--- config.mk ---
export PLATFORM = asap7
export DESIGN_NAME = sdram_seq
export DESIGN_NICKNAME = d
export VERILOG_FILES = /design/src/rtl/sdram_seq_pkg.sv /design/src/rtl/sdram_ref_timer.sv /design/src/rtl/sdram_seq.sv
export SDC_FILE = /design/constraint.sdc
export NUM_CORES = 1
export LEC_CHECK = 0
export CELL_PAD_IN_SITES_DETAIL_PLACEMENT = 2
export CELL_PAD_IN_SITES_GLOBAL_PLACEMENT = 2
export CORE_ASPECT_RATIO = 0.7
export CORE_MARGIN = 0.75
export CORE_UTILIZATION = 44
export CORNER = BC
export CTS_BUF_LIST = BUFx16f_ASAP7_75t_R
export CTS_CLUSTER_SIZE = 14
export DETAILED_ROUTE_END_ITERATION = 8
export DONT_BUFFER_PORTS = 1
export PLACE_DENSITY_LB_ADDON = 0.1
export SYNTH_ARGS = -nofsm -noshare
export SYNTH_HDL_FRONTEND = slang
export SYNTH_SLANG_ARGS = --single-unit
--- constraint.sdc ---
# times in ps, capacitances in fF
create_clock -name clk -period 780 [get_ports clk]
set_clock_uncertainty 20 [all_clocks]
set_input_delay 195 -clock clk [delete_from_list [all_inputs] [get_ports clk]]
set_output_delay 195 -clock clk [all_outputs]
set_load 1 [all_outputs]
--- src/rtl/sdram_seq_pkg.sv ---
// sdram_seq_pkg: state codes, SDRAM command codes and burst-length helpers for the sequencer
package sdram_seq_pkg;
  typedef enum logic [4:0] {
    I_NOP = 5'd0, I_PRE = 5'd1, I_TRP = 5'd2, I_AR = 5'd3,
    I_TRF = 5'd4, I_MRS = 5'd5, I_TRSC = 5'd6, I_DONE = 5'd7
  } init_state_e;
  typedef enum logic [3:0] {
    W_IDLE = 4'd0, W_ACTIVE = 4'd1, W_TRCD = 4'd2, W_READ = 4'd3, W_CL = 4'd4,
    W_RD = 4'd5, W_WRITE = 4'd6, W_WD = 4'd7, W_TWR = 4'd8, W_PRE = 4'd9,
    W_TRP = 4'd10, W_AR = 4'd11, W_TRFC = 4'd12
  } work_state_e;
  typedef enum logic [3:0] {
    CMD_LMR = 4'b0000, CMD_A_REF = 4'b0001, CMD_PRGE = 4'b0010, CMD_ACTIVE = 4'b0011,
    CMD_WRITE = 4'b0100, CMD_READ = 4'b0101, CMD_BSTOP = 4'b0110, CMD_NOP = 4'b0111,
    CMD_INIT = 4'b1111
  } sdram_cmd_e;
  localparam logic [9:0] FULL_PAGE = 10'd512;
  function automatic logic [9:0] burst_len(input logic [9:0] b);
    return b == '0 ? 10'd1 : (b > FULL_PAGE ? FULL_PAGE : b);
  endfunction
  function automatic logic burst_last(input logic [9:0] cnt, input logic [9:0] len);
    return cnt == len - 10'd1;
  endfunction
endpackage

--- src/rtl/sdram_ref_timer.sv ---
// sdram_ref_timer: free-running refresh interval counter with a sticky pending flag
module sdram_ref_timer
  import sdram_seq_pkg::*;
#(
  parameter int REF_PERIOD = 390
) (
  input  logic clk,
  input  logic rst,
  input  logic en,
  input  logic clr,
  output logic ref_pend
);
  localparam int RW = $clog2(REF_PERIOD);
  localparam logic [RW-1:0] LAST = RW'(REF_PERIOD - 1);
  logic [RW-1:0] cnt;
  logic expire;
  assign expire = en && cnt == LAST;
  always_ff @(posedge clk) begin
    cnt <= (rst || !en || expire) ? '0 : cnt + RW'(1);
    ref_pend <= !rst && (expire || (ref_pend && !clr));
  end
endmodule

--- src/rtl/sdram_seq.sv ---
// sdram_seq: SDRAM init/refresh/read/write timing sequencer; define SDRAM_RR_ARB_EN for round-robin rd/wr arbitration
module sdram_seq
  import sdram_seq_pkg::*;
#(
  parameter int INIT_WAIT  = 10000,
  parameter int TRP_CLK    = 4,
  parameter int TRC_CLK    = 6,
  parameter int TRSC_CLK   = 6,
  parameter int TRCD_CLK   = 2,
  parameter int CAS_LAT    = 3,
  parameter int TWR_CLK    = 2,
  parameter int AR_TIMES   = 8,
  parameter int REF_PERIOD = 390
) (
  input  logic       clk,
  input  logic       rst,
  input  logic       sdram_wr_req,
  input  logic       sdram_rd_req,
  input  logic [9:0] sdram_wr_burst,
  input  logic [9:0] sdram_rd_burst,
  output logic       sdram_wr_ack,
  output logic       sdram_rd_ack,
  output logic       sdram_init_done,
  output logic [4:0] init_state,
  output logic [3:0] work_state,
  output logic [9:0] cnt_clk,
  output logic       sdram_rd_wr
);
  localparam int CW = $clog2(INIT_WAIT) > 10 ? $clog2(INIT_WAIT) : 10;
  localparam logic [CW-1:0] T_INIT = CW'(INIT_WAIT - 1);
  localparam logic [CW-1:0] T_TRP  = CW'(TRP_CLK - 1);
  localparam logic [CW-1:0] T_TRC  = CW'(TRC_CLK - 1);
  localparam logic [CW-1:0] T_TRSC = CW'(TRSC_CLK - 1);
  localparam logic [CW-1:0] T_TRCD = CW'(TRCD_CLK - 1);
  localparam logic [CW-1:0] T_CAS  = CW'(CAS_LAT - 1);
  localparam logic [CW-1:0] T_TWR  = CW'(TWR_CLK - 1);
  localparam logic [7:0]    AR_N   = 8'(AR_TIMES);
  init_state_e ist, ist_n;
  work_state_e wst, wst_n;
  logic [CW-1:0] cnt;
  logic [7:0] ar_cnt;
  logic [9:0] blen;
  logic ref_pend, grant, wr_win;
  assign grant = wst == W_IDLE && ist == I_DONE && !ref_pend && (sdram_wr_req || sdram_rd_req);
`ifdef SDRAM_RR_ARB_EN
  logic last_rd;
  assign wr_win = sdram_wr_req && (!sdram_rd_req || last_rd);
  always_ff @(posedge clk)
    if (rst) last_rd <= 1'b1;
    else if (grant) last_rd <= !wr_win;
`else
  assign wr_win = sdram_wr_req;
`endif
  sdram_ref_timer #(.REF_PERIOD(REF_PERIOD)) u_ref (
    .clk(clk),
    .rst(rst),
    .en(ist == I_DONE),
    .clr(wst_n == W_AR),
    .ref_pend(ref_pend)
  );
  always_comb begin
    ist_n = ist;
    case (ist)
      I_NOP:   if (cnt == T_INIT) ist_n = I_PRE;
      I_PRE:   ist_n = I_TRP;
      I_TRP:   if (cnt == T_TRP) ist_n = I_AR;
      I_AR:    ist_n = I_TRF;
      I_TRF:   if (cnt == T_TRC) ist_n = ar_cnt == AR_N ? I_MRS : I_AR;
      I_MRS:   ist_n = I_TRSC;
      I_TRSC:  if (cnt == T_TRSC) ist_n = I_DONE;
      default: ist_n = I_DONE;
    endcase
  end
  always_comb begin
    wst_n = wst;
    case (wst)
      W_IDLE:   wst_n = (ist == I_DONE && ref_pend) ? W_AR : grant ? W_ACTIVE : W_IDLE;
      W_ACTIVE: wst_n = W_TRCD;
      W_TRCD:   if (cnt == T_TRCD) wst_n = sdram_rd_wr ? W_READ : W_WRITE;
      W_READ:   wst_n = W_CL;
      W_CL:     if (cnt == T_CAS) wst_n = W_RD;
      W_RD:     if (burst_last(cnt[9:0], blen)) wst_n = W_PRE;
      W_WRITE:  wst_n = blen == 10'd1 ? W_TWR : W_WD;
      W_WD:     if (burst_last(cnt[9:0], blen - 10'd1)) wst_n = W_TWR;
      W_TWR:    if (cnt == T_TWR) wst_n = W_PRE;
      W_PRE:    wst_n = W_TRP;
      W_TRP:    if (cnt == T_TRP) wst_n = W_IDLE;
      W_AR:     wst_n = W_TRFC;
      W_TRFC:   if (cnt == T_TRC) wst_n = W_IDLE;
      default:  wst_n = W_IDLE;
    endcase
  end
  always_ff @(posedge clk)
    if (rst) begin
      ist <= I_NOP;
      wst <= W_IDLE;
      cnt <= '0;
      ar_cnt <= '0;
      blen <= 10'd1;
      sdram_rd_wr <= 1'b1;
      sdram_init_done <= 1'b0;
    end else begin
      ist <= ist_n;
      wst <= wst_n;
      cnt <= (ist_n != ist || wst_n != wst) ? '0 : cnt + CW'(1);
      ar_cnt <= ar_cnt + 8'(ist == I_AR);
      sdram_init_done <= ist_n == I_DONE;
      if (grant) begin
        sdram_rd_wr <= !wr_win;
        blen <= burst_len(wr_win ? sdram_wr_burst : sdram_rd_burst);
      end else if (wst_n == W_IDLE) sdram_rd_wr <= 1'b1;
    end
  assign sdram_wr_ack = wst == W_WRITE || wst == W_WD;
  assign sdram_rd_ack = wst == W_RD;
  assign init_state = ist;
  assign work_state = wst;
  assign cnt_clk = cnt[9:0];
endmodule

---- Yosys cells after proc, flatten, opt, wreduce, memory -nomap -nowiden ----
Cells that the tools add are included.
storage, ports and cells
  flip-flop bits (word level) ............. 53
  bits of input ports ..................... 24
  logic and storage cells ................. 95
operators by class
  $add $sub $neg .......................... 5
  magnitude comparators ................... 1
  equal/unequal tests ..................... 33
  muxes and demuxes ....................... 23
  reduce and logical (&&, ||, !) cells .... 24
operator list
  operator                                               number
  one-hot mux 4 bit (13 select lines)                    1
  two-way mux 4 bit                                      9
  one-hot mux 5 bit (7 select lines)                     1
  two-way mux 10 bit                                     3
  equality test 14 x 2 -> 1 bit, second input constant   2
  equality test 5 x 3 -> 1 bit, second input constant    5
  equality test 4 bit, second input constant             6
  equality test 10 bit                                   2
  two-way mux 5 bit                                      4
  subtractor 10 x 1 -> 10 bit, second input constant     2
  equality test 4 x 3 -> 1 bit, second input constant    4
  adder 14 x 1 -> 14 bit, second input constant          1
  equality test 14 x 1 -> 1 bit, second input constant   1
  equality test 14 bit, second input constant            1
  equality test 14 x 3 -> 1 bit, second input constant   1
  equality test 10 x 1 -> 1 bit, second input constant   1
  equality test 5 x 2 -> 1 bit, second input constant    2
  greater-than comparator 10 bit, second input constant  1
  logical NOT 10 bit                                     1
  adder 9 x 1 -> 9 bit, second input constant            1
  equality test 9 bit, second input constant             1
  adder 8 x 1 -> 8 bit                                   1
  equality test 4 x 2 -> 1 bit, second input constant    2
  equality test 8 x 4 -> 1 bit, second input constant    1
  other kinds (13)                                       32

---- Longest topological paths before layout ----
Gate-level depths: netlist of run 1.
  depth in word-level cells ............... 12
  mapped depth ............................ 11

---- Modules after synthesis ----
A second synthesis of run 1 with hierarchy kept.
unflattened totals
  cell total of the unflattened synthesis .. 429
  area, all modules ....................... 52.605 um2
modules (own cells, without submodules)
  module           instances  cells each  area each (um2)  seq. area each (um2)
  sdram_seq        1          385         46.321           11.956
  sdram_ref_timer  1          44          6.284            2.916

---- Worst setup path before layout of run 1 ----
No wires, ideal clock.
  path type ............................... input to register
  start point ............................. input sdram_wr_req
  end point ............................... register blen[2]
  library setup time ...................... 15.0 ps
  arrival ................................. 355.7 ps
  required time ........................... 745.0 ps
  path slack .............................. 389.2 ps
  stages on the path ...................... 9
  buffers on the path ..................... 1
  cells stage by stage .................... BUFx2 AND2x2 AO21x1 OR4x1 NOR3x1 AND3x1 OA21x2 AO22x1 AND2x2
between the ends
  longest elaborated chain between the ends .. 4
  elaborated cells between the ends (all ways) .. 7
  those cells by class .................... 1 x order compare; 3 x mux; 3 x reduce/logical
RTL lines
  what                             RTL line             RTL
  start: declaration               sdram_seq.sv:17      input logic sdram_wr_req,
  two-way mux 10 bit               sdram_seq.sv:110     blen <= burst_len(wr_win ? sdram_wr_burst : sdram_rd_burst);
  greater-than comparator 10 bit   sdram_seq_pkg.sv:19  return b == '0 ? 10'd1 : (b > FULL_PAGE ? FULL_PAGE : b);
  two-way mux 10 bit (2 in a row)  sdram_seq_pkg.sv:19
  end signal: assignment           sdram_seq.sv:110
  end: declaration                 sdram_seq.sv:42      logic [9:0] blen;
Several ways; a longest one is shown, not always the timed one.
A chain may end at the register's enable or synchronous reset.

---- Worst setup path in the final report of run 1 ----
  start point ............................. register wst[0], in the netlist work_state[0]
  end point ............................... output sdram_rd_ack
between the ends
  longest elaborated chain between the ends .. 1
RTL lines
  what                          RTL line          RTL
  start: declaration            sdram_seq.sv:39   work_state_e wst, wst_n;
  start signal: assignment      sdram_seq.sv:104  wst <= wst_n;
  equality test 4 x 3 -> 1 bit  sdram_seq.sv:114  assign sdram_rd_ack = wst == W_RD;
  end: declaration              sdram_seq.sv:22   output logic sdram_rd_ack,
Every way passes these cells.

==> results.md, run 1 <==
- Together, buffers and inverters on the worst path number 2.
- By area the synthesized netlist is led by DFFHQNx1_ASAP7_75t_R 29%, AND3x1_ASAP7_75t_R 7.6%, XNOR2x2_ASAP7_75t_R 5.6%, XOR2x2_ASAP7_75t_R 5.2%, AND2x2_ASAP7_75t_R 4.9%.
- Across the run, the number of max-cap violations was 0.
- The number of cells in the design after placement is roughly 450.
- The library cell with the largest summed area after synthesis is DFFHQNx1_ASAP7_75t_R.
- The power per cell area is roughly 4700 nW/um2.
- In this run, post-CTS repair resized a total of 0 instances.
- The post-layout net count is approximately 420.
- The number of hold-slack violations in the final timing report is 0.
- The highest achievable clock rate is between 2000 and 3000 MHz.
- For this run, design rule violations remaining after detail routing come to 0.
- For this run, the number of Yosys warnings is 1.
- The via count of the first global-routing pass came to around 3600.
- After clock tree synthesis, the flow added hold-fix buffers numbering 0.
- The share of synthesized area in the top cell type comes to 0.286.
- The cell leakage power is between 30 and 40 nW.
- Setup repair after global routing left no endpoint under its margin.
- In this design, the largest share of critical-path delay is due to flip-flops.
- The critical path arrival is between 150 and 200 ps.
- The synthesized design contains between 50 and 60 register bits.
- The first-iteration detailed-routing DRC count is between 90 and 100.
- In the synthesized netlist the dominant register cell turns out to be DFFHQNx1_ASAP7_75t_R.
- The critical path is of the reg -> out type.
- The number of distinct standard cells referenced by the synthesized netlist is 44.
- After clock tree synthesis, the clock-pin slew on the worst setup and hold paths is 11 ps.
- The floorplan step defined a die boundary enclosing about 150 um2.
- The largest single stage delay on the critical path is 66 ps.
- The worst-skew pair later-pin latency is 33 ps.
- Of all nets on the critical path, the largest fanout is 10.
- The number of ports placed on the die boundary is 47.
- The total detailed-routing wirelength is between 1 and 1.5 mm.
- The dominant cell type by count on the critical path is INVx5_ASAP7_75t_R.
- The highest ir drop seen on vdd is between 0.001 and 0.0015 V.
- Relative to the synthesized area, the layout overhead comes to 1.79%.
- The congestion estimate from routability-driven global placement came to around 0.55.
- The die extent in y is between 10 and 15 um.
- Across every metal layer, demand over resource in global routing totals 0.0946.
- The port buffer count is 0.
- In this run the remaining antenna-violating nets after routing total 0.
- The worst path in the final design needs a cycle of 389 ps, including I/O delays and setup.
- In the routed layout, each cell is associated on average with a via count of 7.76.
- After synthesis, the share of flip-flops with an asynchronous set or reset is 0.
- The final max-slew violation count is 0.
- The clock passes through at most 2 buffers.
- Summed over all layers, the global routing overflow is 0.
- The minimum hold slack is around 28 ps.
- TritonCTS built the clock tree.
- Entering global routing, the biggest net connects 22 pins.
- The final standard cell count with taps included and fillers excluded is 461.
- Setup violations remaining at the end of the flow were counted as 0.
- The floorplan has 33 rows.
- Data on the critical path is required at its endpoint by 565 ps.
- Once layout is complete, the utilization of the core stands at 0.458.
- The half-perimeter wire length of the detailed placement result is roughly 900 um.
- Dividing the detail-routed wire length by the instance count gives about 2.5 um.
- The horizontal extent of the die is 14.5 um.
- The accumulated negative setup slack is 0 ps.
- The flow ran to the end, and the final reports show no timing, DRC or antenna violations.
- Dividing the final minimum period by the clock period gives 0.498.
- The element type at the critical path end is a primary output.
- The total number of vias is about 3600.
- After floorplanning, the core was sized to cover roughly 120 um2.
- In this run the tightest slew margin relative to its limit is 0.668.
- The fraction of layout instances using a drive strength above 1 is 0.334.
- Dividing the synthesized area by the synthesized cell count gives 0.124 um2.
- The min-delay analysis places its worst path in the category reg -> reg.
- The slew at the pin with the worst max-slew slack is ~110 ps.
- The startpoint kind of the worst setup timing path is a register.
- The post-CTS repair timing setup buffer count is 0.
- The first-pass GRT wire length is about 1.8 mm.
- The count of antenna diodes in the layout is 0.
- The number of levels the H-tree was split into is 2.
- Synthesis handed over a netlist of roughly 420 instances.
- The cell area that synthesis handed to floorplanning was 52.0 um2.
- The count of clock tree sinks is approximately 50.
- The critical path goes through INVx5 > NAND2x1 > OR3x1 > INVx5.
- For this run, the register share of the synthesized area comes to 0.286.
- For this run, the detailed router's first-pass iteration total came to 2.
- The total clock buffers created by CTS is 5.
- Among all stages on the critical path, the largest delay is contributed by DFFHQNx1_ASAP7_75t_R.
- The starting utilization of the core area is 0.450.
- Clock tree synthesis selected as its root buffer the cell BUFx16f_ASAP7_75t_R.
-- final timing paths --
| kind | startpoint | to | slack (ps) | depth (start not counted) |
|---|---|---|---|---|
| setup / recovery | work_state[0] | sdram_rd_ack | 391 | 4 |
| hold / removal | u_ref.cnt[0] | u_ref.cnt[0] | 28 | 1 |
| setup reg to reg | cnt[0] | cnt[13] | 443 | 8 |
| hold reg to reg | u_ref.cnt[0] | u_ref.cnt[0] | 28 | 1 |
-- sequential cells by signal, indices dropped and copies added (netlist names) --
name and flops:
cnt 14, blen 10, u_ref.cnt 9, ar_cnt 8, work_state 4, init_state 3
sdram_init_done 1, sdram_rd_wr 1, u_ref.ref_pend 1
-- layer usage --
layer | GRT usage | up-vias | share of wire | wire length, um
M1 | - | 1406 | - | -
M2 | 0.223 | 2007 | 0.45 | 520
M3 | 0.181 | 130 | 0.45 | 523
M4 | 0.0328 | 36 | 0.068 | 79
M5 | 0.0243 | 0 | 0.030 | 35
M6 | 0 | 0 | 0 | 0
M7 | 0 | - | 0 | 0
-- cells in the final DEF (no fill, tap or decap), drive strengths merged, types with 2 or more instances in the layout --
master   n
AO221    3
BUF      5
OR2      7
OR4      7
AND2    30
OA211    6
AO21    16
AOI22    2
XOR2    17
NOR2    11
AOI21   10
OR3     26
OAI22    3
AO22     4
AND3    46
OAI21   11
XNOR2   18
NAND2   19
OR5      2
DFFHQN  51
NAND3    3
AND4    30
AND5     7
OA21    11
INV     41
TIELO    2
-- power breakdown --
group	switching, W	internal [W]
combinational	0.0000158	0.0000161
clock	0.0000445	0.0000620
sequential	0.00000606	0.000102
-- synthesized netlist by cell type (all sizes together), types with 2 or more instances --
cell,instances
AND2,30
OR5,2
AND4,30
AND5,7
OA211,6
NAND3,3
AOI22,2
OR2,7
NOR2,11
XOR2,17
BUF,35
OAI22,3
AO21,16
OA21,11
OAI21,11
AOI21,10
OR4,7
AO22,4
AO221,3
AND3,46
OR3,26
DFFHQN,51
NAND2,19
XNOR2,18
INV,39
-- worst reg2reg max path, stage by stage, from the launching register on --
cell and delay (ps):
DFFHQNx1_ASAP7_75t_R 65, OR4x2_ASAP7_75t_R 54, OR3x2_ASAP7_75t_R 33, OR3x1_ASAP7_75t_R 38, OR3x2_ASAP7_75t_R 33, OR2x2_ASAP7_75t_R 19
XOR2x2_ASAP7_75t_R 23, AND3x1_ASAP7_75t_R 17, AND4x2_ASAP7_75t_R 25
-- stage by stage --
step	cell area (um2)	power, W	setup WS [ps]
after floorplan	52.1	0.000145	389
after global placement	50.8	0.000142	386
after detailed placement	50.8	0.000143	381
after CTS	52.9	0.000247	391
after global routing	52.9	0.000252	386
final	52.9	0.000247	391
-- layout make-up --
cell class	instances	area (um2)
clock buffer	5	1.60
clock inverter	3	0.539
fill	758	62.5
inverter	39	1.87
multi-input combinational	295	32.0
sequential	51	14.9
tap	66	1.92
tie	2	0.0875
-- cells by family after synthesis --
| group | after synthesis | share of synthesized area |
|---|---|---|
| and+or+nand+nor | 189 | 0.349 |
| buffers and inverters | 74 | 0.0970 |
| xor gates and xnor gates | 35 | 0.108 |
| AOI/OAI and AO/OA | 71 | 0.159 |
| other | 1 | 0.000841 |
| DFF | 51 | 0.286 |
No activity file was read; power rests on OpenSTA's default activity.
==> inputs of run 2 (changes only) <==
--- a/config.mk
+++ b/config.mk
@@ -5,11 +5,12 @@
 export SDC_FILE = /design/constraint.sdc
 export NUM_CORES = 1
 export LEC_CHECK = 0
+export ABC_AREA = 1
 export CELL_PAD_IN_SITES_DETAIL_PLACEMENT = 2
 export CELL_PAD_IN_SITES_GLOBAL_PLACEMENT = 2
 export CORE_ASPECT_RATIO = 0.7
 export CORE_MARGIN = 0.75
-export CORE_UTILIZATION = 44
+export CORE_UTILIZATION = 37
 export CORNER = BC
 export CTS_BUF_LIST = BUFx16f_ASAP7_75t_R
 export CTS_CLUSTER_SIZE = 14
==> constraint.sdc (replaced) <==
# times in ps, capacitances in fF
create_clock -name clk -period 330 [get_ports clk]
set_clock_uncertainty 20 [all_clocks]
set_input_delay 82.5 -clock clk [delete_from_list [all_inputs] [get_ports clk]]
set_output_delay 82.5 -clock clk [all_outputs]
set_load 1 [all_outputs]
==> run 2 against run 1 <==
Against the previous run: non-clock buffer count increased by 47; register-to-register slack worse by 440 ps; synthesized cell count up 30%; synthesized area is 21% higher; global-route usage is 1.0 points lower; routed wire length is 25% higher; worst hold slack worse by 5.8 ps; count of clock-buffer cells in the layout did not move; first-iteration DRC count grew 4.3%; cell area rose by 31%; power increased to 2.5 times the previous value; core utilization is 4.5 points lower; critical endpoint is now cnt[10].
==> results.md, run 2 <==
- Outcome: complete, no violations (unchanged).
- The number of max-cap violations is 0 (unchanged).
- The sequential element share of the synthesized area is 0.237 (was 0.286).
- The cell leakage power is 50.0 nW (was 37.0 nW).
- The power per cell area is 8900 nW/um2 (was 4660 nW/um2).
- The path class of the lowest-slack min-delay path is reg -> reg (unchanged).
- Top cell types by occurrence after synthesis: 90 x INVx1_ASAP7_75t_R, 57 x NAND2x1_ASAP7_75t_R, 51 x DFFHQNx1_ASAP7_75t_R (was 51 x DFFHQNx1_ASAP7_75t_R, 45 x AND3x1_ASAP7_75t_R, 34 x INVx1_ASAP7_75t_R).
- The first-iteration detailed-routing DRC count came to 96 (was 92).
- The worst reg-to-reg setup slack is 6 ps (was 443 ps).
- The count of clock tree sinks is 51 (unchanged).
- The startpoint kind of the worst setup timing path is a register (unchanged).
- The fraction of layout instances using a drive strength above 1 is 0.269 (was 0.334).
- The critical path's top delay family is simple AND/OR/NAND/NOR gates (was flip-flops).
- The count of synthesis-stage warnings from yosys came to 1 (unchanged).
- The number of register bits inferred by synthesis was 51 (unchanged).
- The number of distinct standard cells referenced by the synthesized netlist is 35 (was 44).
- The maximum fanout count along the critical path is 8 (was 10).
- The count of antenna diodes in the layout is 0 (unchanged).
- The largest stage delay on the critical path was 47 ps (was 66 ps).
- The total of fill cells in the finished design came to 1050 (was 758).
- The flip-flop cell with the highest count after synthesis is DFFHQNx1_ASAP7_75t_R (unchanged).
- The area of the die is 212 um2 (was 154 um2).
- Critical path cell sequence: NAND2x2 > BUFx6f > NOR3x2 > BUFx6f > NOR2x2 > AND2x2 > OAI21x1 > NAND2x1 > NAND2x1 > NOR2x1 > NAND2x1 > OAI21x1 > INVx2 > NAND2x2 > NAND3x2 > BUFx6f > NOR3x1 (was INVx5 > NAND2x1 > OR3x1 > INVx5).
- The starting utilization of the core area is 0.374 (was 0.450).
- The TritonCTS clock tree is built (unchanged).
- The highest ir drop seen on vdd is 0.00384 V (was 0.00135 V).
- The detailed-route DRC error count is 0 (unchanged).
- The end point of the worst hold path is ar_cnt[3] (was u_ref.cnt[0]).
- The horizontal extent of the die came to 17.1 um (was 14.5 um).
- The commonest non-fill, non-tap cell in the layout is INVx1_ASAP7_75t_R (was DFFHQNx1_ASAP7_75t_R).
- The number of hold-slack violations in the final timing report was 0 (unchanged).
- The maximum number of pins on one net before global-route repair is 20 (was 22).
- The length of routed M4 wiring is 97 um (was 79 um).
- The hold-fix buffer count after cts came to 0 (unchanged).
- The clock-pin slew reported for the worst setup and hold paths after clock tree synthesis is 10 ps (was 11 ps).
- The half-perimeter wire length of the detailed placement result was 1.19 mm (was 902 um).
- The total clock buffers created by CTS is 5 (unchanged).
- The final max-slew violation count is 0 (unchanged).
- RSZ-0062 raised after global routing: true (was false).
- The slew at the pin with the worst max-slew slack is 53.1 ps (was 106 ps).
- The die extent in y was 12.4 um (was 10.6 um).
- The most repeated cell in the gate-level netlist after synthesis is INVx1_ASAP7_75t_R (was DFFHQNx1_ASAP7_75t_R).
- The number of ports placed on the die boundary came to 47 (unchanged).
- The multi-input gate area in the final layout came to 41.6 um2 (was 32.0 um2).
- The total iterations of the first detailed-routing run is 2 (unchanged).
- The design area is 69.5 um2 (was 52.9 um2).
- The end-of-flow core utilization came to 0.414 (was 0.458).
- The post-layout net count is 595 (was 418).
- The highest-delay cell along the critical path was DFFHQNx2_ASAP7_75t_R (was DFFHQNx1_ASAP7_75t_R).
- The number of buffers on the longest clock path was 2 (unchanged).
- The wire length per cell is 2.22 um (was 2.51 um).
- The worst hold path cell count is 1 (unchanged).
- The accumulated negative setup slack is 0 ps (unchanged).
- The startpoint of the most critical register-to-register path is blen[1] (was cnt[0]).
- The area used by sequential logic in the layout is 14.9 um2 (about the same).
- The worst-skew pair later-pin latency is 34 ps (was 33 ps).
- The number of cells on the critical path is 17 (was 4).
- The wire length on M3 is 599 um (was 523 um).
- The largest register by flop count is cnt (unchanged).
- The root buffer cell is BUFx16f_ASAP7_75t_R (unchanged).
- The final standard cell count with taps included and fillers excluded came to 652 (was 461).
- Cell types with the largest area share after synthesis: DFFHQNx1_ASAP7_75t_R 24%, NAND2x1_ASAP7_75t_R 7.9%, NOR2x1_ASAP7_75t_R 6.8%, NOR3x1_ASAP7_75t_R 6.4%, INVx1_ASAP7_75t_R 6.3% (was DFFHQNx1_ASAP7_75t_R 29%, AND3x1_ASAP7_75t_R 7.6%, XNOR2x2_ASAP7_75t_R 5.6%, XOR2x2_ASAP7_75t_R 5.2%, AND2x2_ASAP7_75t_R 4.9%).
- The library cell with the largest summed area after synthesis is DFFHQNx1_ASAP7_75t_R (unchanged).
- The number of standard-cell rows in the floorplan is 40 (was 33).
- The total number of vias came to 4510 (was 3579).
- The area inside the core boundary is 168 um2 (was 115 um2).
- Counting I/O delays and the setup requirement, the final critical path takes around 320 ps.
- The total detailed-routing wirelength is 1.45 mm (was 1.16 mm).
- The remaining antenna violation count was 0 (unchanged).
- The count of buffering cells on the critical path with inverters included is 4 (was 2).
- The number of setup violations in the final report is 0 (unchanged).
- The required time of the critical path is 333 ps (was 565 ps).
- The pre-CTS worst setup slack is -4.88 ps (was 381 ps).
- The startpoint of the worst hold path is ar_cnt[3] (was u_ref.cnt[0]).
- The headroom to the max-slew limit came to 0.834 (was 0.668).
- The worst setup path category is reg -> reg (was reg -> out).
- The number of cells in the design after placement is 628 (was 453).
- The highest achievable clock rate is between 3000 and 4000 MHz.
- The final worst setup slack is 5.51 ps (was 391 ps).
- The worst reg2reg path depth is 17 (was 8).
- The via count normalized by instance count is 6.92 (was 7.76).
- The element type at the critical path end is a register (was primary output).
- The routability congestion estimate was 0.591 (was 0.550).
- The area share of the leading cell type in the synthesized netlist is 0.237 (was 0.286).
- The first-pass GRT wire length is 2.20 mm (was 1.82 mm).
- The post-synthesis area per instance is 0.114 um2 (was 0.124 um2).
- The period utilization is 0.983.
- The flip-flop count of the largest register after layout is 14 (unchanged).
- Most frequent cells in the layout: 86 x INVx1_ASAP7_75t_R, 53 x NAND2x1_ASAP7_75t_R, 50 x DFFHQNx1_ASAP7_75t_R, 48 x NOR2x1_ASAP7_75t_R, 38 x BUFx3_ASAP7_75t_R (was 51 x DFFHQNx1_ASAP7_75t_R, 45 x AND3x1_ASAP7_75t_R, 34 x INVx1_ASAP7_75t_R, 29 x AND2x2_ASAP7_75t_R, 22 x OR3x1_ASAP7_75t_R).
- The via count of the first global-routing pass is 4255 (was 3599).
- The placed cell area came to 65.4 um2 (was 50.8 um2).
- The instance count of the mapped netlist is 549 (was 421).
- The critical path arrival came to 328 ps (was 174 ps).
- Largest registers: cnt: 14 flops, blen: 10 flops, u_ref.cnt: 9 flops (unchanged).
- The signed area change from the synthesized netlist to the final layout is 10.6% (was 1.79%).
- The all-layer global routing usage is 0.0842 (was 0.0946).
- The share of flip-flops with an asynchronous set or reset after synthesis was 0 (unchanged).
- The number of levels the H-tree was split into came to 2 (unchanged).
- The remaining global-route overflow is 0 (unchanged).
- The sum of routed wire segments on M2 is 729 um (was 520 um).
- The port buffer count is 0 (unchanged).
- The summed instance area of the synthesized netlist is 62.8 um2 (was 52.0 um2).
- The reg-to-reg endpoint is cnt[10] (was cnt[13]).
run 2: changes by cell type after synthesis, sizes merged, moves of 17 or more:
cell,previous run,this run
OR3,26,1
AND4,30,6
INV,39,92
OAI21,11,31
NOR3,1,26
NOR2,11,52
NAND3,3,20
NAND2,19,61
run 2: what timing repair did:
action / in CTS / in global routing
setup buffers: 2 / 13
gates cloned: 0 / 1
pin swaps: 3 / 13
endpoints found under the hold margin: 0 / 0
setup endpoints to repair: 14 / 15
gates resized for setup: 1 / 15
run 2: worst max path at each step:
| stage | slack [ps] | to | start |
|---|---|---|---|
| after floorplan | -18 | cnt[10] | blen[3] |
| after global placement | 1 | cnt[10] | blen[1] |
| after detailed placement | -5 | cnt[6] | blen[1] |
| after CTS | 1 | cnt[10] | blen[1] |
| after global routing | -6 | cnt[5] | blen[1] |
| final | 6 | cnt[10] | blen[1] |
run 2: layout make-up:
cell class                      instances  share of cell area
Clock inverter                          3             0.00273
Tie cell                                2             0.00126
Clock buffer                            5              0.0231
Inverter                               92              0.0592
Timing Repair Buffer                   47              0.0676
Multi-Input combinational cell        372               0.598
Sequential cell                        51               0.214
Tap cell                               80              0.0336
run 2: cell families (layout without fill, tap and decap cells):
group | Yosys count | in the layout | synth area share
flops | 51 | 51 | 0.237
simple gates | 244 | 244 | 0.409
compound gates | 106 | 106 | 0.185
other cells | 1 | 2 | 0.000696
xor+xnor | 22 | 22 | 0.0562
buf+inv | 125 | 147 | 0.112
run 2: power breakdown:
group	leakage (nW)	total, W	internal [W]	switching, W
clock network	1.74	0.000238	0.000142	0.0000961
logic	39.9	0.000128	0.0000503	0.0000774
registers	8.38	0.000253	0.000244	0.00000877
total	50.0	0.000618	0.000436	0.000182
run 2: routing by layer:
layer  global-route usage  part of all wire  vias to the layer above
M1                      -                 -                     1794
M2                  0.231              0.50                     2530
M3                  0.142              0.41                      167
M4                 0.0255             0.067                       19
M5                 0.0153             0.015                        0
M6                      0                 0                        0
M7                      0                 0                        -
run 2: per-stage QoR:
| step | power (W) | hold WS (ps) |
|---|---|---|
| 6_report | 0.000618 | 22.5 |
| 5_1_grt | 0.000635 | 21.3 |
| 4_1_cts | 0.000618 | 21.3 |
| 3_5_place_dp | 0.000383 | 22.4 |
| 3_3_place_gp | 0.000382 | 22.2 |
| 2_1_floorplan | 0.000374 | 20.9 |
==> inputs of run 3 (changes only) <==
--- a/config.mk
+++ b/config.mk
@@ -10,7 +10,7 @@
 export CELL_PAD_IN_SITES_GLOBAL_PLACEMENT = 2
 export CORE_ASPECT_RATIO = 0.7
 export CORE_MARGIN = 0.75
-export CORE_UTILIZATION = 37
+export CORE_UTILIZATION = 44
 export CORNER = BC
 export CTS_BUF_LIST = BUFx16f_ASAP7_75t_R
 export CTS_CLUSTER_SIZE = 14
==> constraint.sdc (replaced) <==
# times in ps, capacitances in fF
create_clock -name clk -period 380 [get_ports clk]
set_clock_uncertainty 20 [all_clocks]
set_input_delay 95 -clock clk [delete_from_list [all_inputs] [get_ports clk]]
set_output_delay 95 -clock clk [all_outputs]
set_load 1 [all_outputs]
==> run 3 against run 2 <==
Against the previous run: cell area fell by 5.8%; largest cell class unchanged; routed wire length shrank 3.9%; sequential cell count is the same; worst setup slack gained 15 ps; sequential share of layout area is 1.3 points higher; non-clock buffer count is 32 lower; critical path type unchanged; die area down 14%.
==> results.md, run 3 (synthesized netlist as in run 2, its figures left out) <==
- The count of antenna diodes in the layout is 0 (unchanged).
- The area of the die is 181 um2 (was 212 um2).
- The worst-skew pair later-pin latency is 35 ps (was 34 ps).
- The largest register by flop count was cnt (unchanged).
- The number of standard-cell rows in the floorplan came to 36 (was 40).
- The power per cell area is 8530 nW/um2 (was 8900 nW/um2).
- The TritonCTS clock tree was built (unchanged).
- RSZ-0062 raised after global routing: false (was true).
- The signed area change from the synthesized netlist to the final layout came to 4.22% (was 10.6%).
- The worst setup path startpoint is blen[3] (was blen[1]).
- The remaining antenna violation count is 0 (unchanged).
- The element type at the critical path end is a register (unchanged).
- The area used by sequential logic in the layout came to 14.9 um2 (about the same).
- The wire length per cell is 2.27 um (was 2.22 um).
- The post-layout net count was 563 (was 595).
- The number of setup violations in the final report is 0 (unchanged).
- The placed cell area came to 62.6 um2 (was 65.4 um2).
- The count of clock tree sinks is 51 (unchanged).
- The total of fill cells in the finished design is 937 (was 1050).
- The path class of the lowest-slack min-delay path is reg -> reg (unchanged).
- The slew at the pin with the worst max-slew slack is 117 ps (was 53.1 ps).
- The total number of vias was 4293 (was 4510).
- The M3 capacity usage during global routing is 0.168 (was 0.142).
- The commonest non-fill, non-tap cell in the layout is INVx1_ASAP7_75t_R (unchanged).
- The clock period minus final worst setup slack is 359 ps (was 324 ps).
- The fraction of layout instances using a drive strength above 1 is 0.202 (was 0.269).
- The first-iteration detailed-routing DRC count is 82 (was 96).
- The flip-flop count of the largest register after layout is 14 (unchanged).
- The worst setup path category is reg -> reg (unchanged).
- The highest-utilization routing layer at the global route stage is M2 (unchanged).
- The startpoint kind of the worst setup timing path is a register (unchanged).
- The via count normalized by instance count came to 7.01 (was 6.92).
- The number of hold-slack violations in the final timing report came to 0 (unchanged).
- The minimum hold slack was 23.2 ps (was 22.5 ps).
- The accumulated negative setup slack was 0 ps (unchanged).
- The die extent in y is 11.5 um (was 12.4 um).
- The via count of the first global-routing pass is 4216 (was 4255).
- The number of levels the H-tree was split into is 2 (unchanged).
- The root buffer cell is BUFx16f_ASAP7_75t_R (unchanged).
- The maximum fanout count along the critical path is 10 (was 8).
- The startpoint of the most critical register-to-register path is blen[3] (was blen[1]).
- The M2 global-route usage is 0.256 (was 0.231).
- The period utilization is 0.945 (was 0.983).
- Largest registers: cnt: 14 flops, blen: 10 flops, u_ref.cnt: 9 flops (unchanged).
- The clock-pin slew reported for the worst setup and hold paths after clock tree synthesis came to 11 ps (was 10 ps).
- The routability congestion estimate was 0.590 (was 0.591).
- The worst reg2reg path depth came to 15 (was 17).
- Outcome: complete, no violations (unchanged).
- The number of gates resized after cts was 0 (was 1).
- The overall power of the completed layout is 0.000559 W (was 0.000618 W).
- The reg-to-reg endpoint is cnt[5] (was cnt[10]).
- The critical path arrival is 368 ps (was 328 ps).
- Most frequent cells in the layout: 90 x INVx1_ASAP7_75t_R, 57 x NAND2x1_ASAP7_75t_R, 51 x DFFHQNx1_ASAP7_75t_R, 49 x NOR2x1_ASAP7_75t_R, 34 x AND2x2_ASAP7_75t_R (was 86 x INVx1_ASAP7_75t_R, 53 x NAND2x1_ASAP7_75t_R, 50 x DFFHQNx1_ASAP7_75t_R, 48 x NOR2x1_ASAP7_75t_R, 38 x BUFx3_ASAP7_75t_R).
- The hold-fix buffer count after cts is 0 (unchanged).
- The largest stage delay on the critical path is 45 ps (was 47 ps).
- The highest ir drop seen on vdd is 0.00389 V (was 0.00384 V).
- The total clock buffers created by CTS came to 5 (unchanged).
- The highest achievable clock rate is 2780 MHz (was 3080 MHz).
- The starting utilization of the core area is 0.453 (was 0.374).
- The number of ports placed on the die boundary is 47 (unchanged).
- The final max-slew violation count is 0 (unchanged).
- The port buffer count is 0 (unchanged).
- The post-CTS repair timing setup buffer count is 0 (was 2).
- The remaining global-route overflow came to 0 (unchanged).
- The half-perimeter wire length of the detailed placement result is 1.15 mm (was 1.19 mm).
- The area inside the core boundary is 139 um2 (was 168 um2).
- The final standard cell count with taps included and fillers excluded is 612 (was 652).
- The total detailed-routing wirelength is 1.39 mm (was 1.45 mm).
- The number of cells in the design after placement is 596 (was 628).
- The all-layer global routing usage was 0.0954 (was 0.0842).
- The horizontal extent of the die is 15.8 um (was 17.1 um).
- The maximum number of pins on one net before global-route repair is 21 (was 20).
- The cell leakage power was 44.2 nW (was 50.0 nW).
- The worst reg-to-reg setup slack is 21 ps (was 6 ps).
- The number of buffers on the longest clock path is 2 (unchanged).
- The multi-input gate area in the final layout is 40.9 um2 (was 41.6 um2).
- The design area is 65.5 um2 (was 69.5 um2).
- The end of the critical path is cnt[5] (was cnt[10]).
- The global routing usage on M4 is 0.0318 (was 0.0255).
- The required time of the critical path is 389 ps (was 333 ps).
- The number of max-cap violations is 0 (unchanged).
- The headroom to the max-slew limit came to 0.635 (was 0.834).
- The first-pass GRT wire length is 2.19 mm (was 2.20 mm).
- Critical path cell sequence: NAND2x2 > NOR2x2 > AOI21x1 > NOR2x2 > NAND2x1 > BUFx3 > OAI21x1 > NAND3x1 > NOR3x1 > AOI21x1 > INVx2 > NAND3x1 > XOR2x2 > BUFx6f > NOR3x1 (was NAND2x2 > BUFx6f > NOR3x2 > BUFx6f > NOR2x2 > AND2x2 > OAI21x1 > NAND2x1 > NAND2x1 > NOR2x1 > NAND2x1 > OAI21x1 > INVx2 > NAND2x2 > NAND3x2 > BUFx6f > NOR3x1).
- The highest-delay cell along the critical path is DFFHQNx1_ASAP7_75t_R (was DFFHQNx2_ASAP7_75t_R).
- The total iterations of the first detailed-routing run is 4 (was 2).
- The detailed-route DRC error count is 0 (unchanged).
==> run 3: metal layers <==
metal | vias to the layer above | routed length [um]
M7 | - | 0
M6 | 0 | 1
M5 | 2 | 17
M4 | 24 | 109
M3 | 162 | 586
M2 | 2373 | 675
M1 | 1732 | -
==> run 3: how the worst min path moves through the flow <==
stage | endpoint | start | cells past startpoint
finish | u_ref.cnt[4] | u_ref.cnt[4] | 1
global route | u_ref.cnt[4] | u_ref.cnt[4] | 1
CTS | u_ref.cnt[4] | u_ref.cnt[4] | 1
detailed placement | u_ref.cnt[4] | u_ref.cnt[4] | 1
global placement | ar_cnt[3] | ar_cnt[3] | 1
floorplan | u_ref.cnt[4] | u_ref.cnt[4] | 1
==> run 3: stage by stage <==
stage	util	worst slack, ps
floorplan	-	25.0
global placement	0.452	13.2
detailed placement	0.452	4.12
CTS	0.467	5.77
global route	0.472	9.50
finish	0.472	20.7
==> run 3: layout make-up <==
class / count / share of cell area
clock buffers: 6 / 0.0294
clock inverters: 2 / 0.00178
inverters: 92 / 0.0619
multi-input cells: 372 / 0.624
flip-flops and latches: 51 / 0.227
well taps: 72 / 0.0321
tie cells: 2 / 0.00134
repair buffers: 15 / 0.0218
==> run 3: power by group <==
group / switching, W / total [W] / internal, W
clock network: 0.0000837 / 0.000229 / 0.000145
logic: 0.0000665 / 0.000110 / 0.0000430
registers: 0.00000804 / 0.000220 / 0.000212
==> run 3: worst max-delay path: cells and delay by family, from the launching register on <==
family | cells | cell delay, ps
flops | 1 | 45
buf+inv | 3 | 45
simple gates | 8 | 145
compound gates | 3 | 57
xor+xnor | 1 | 30
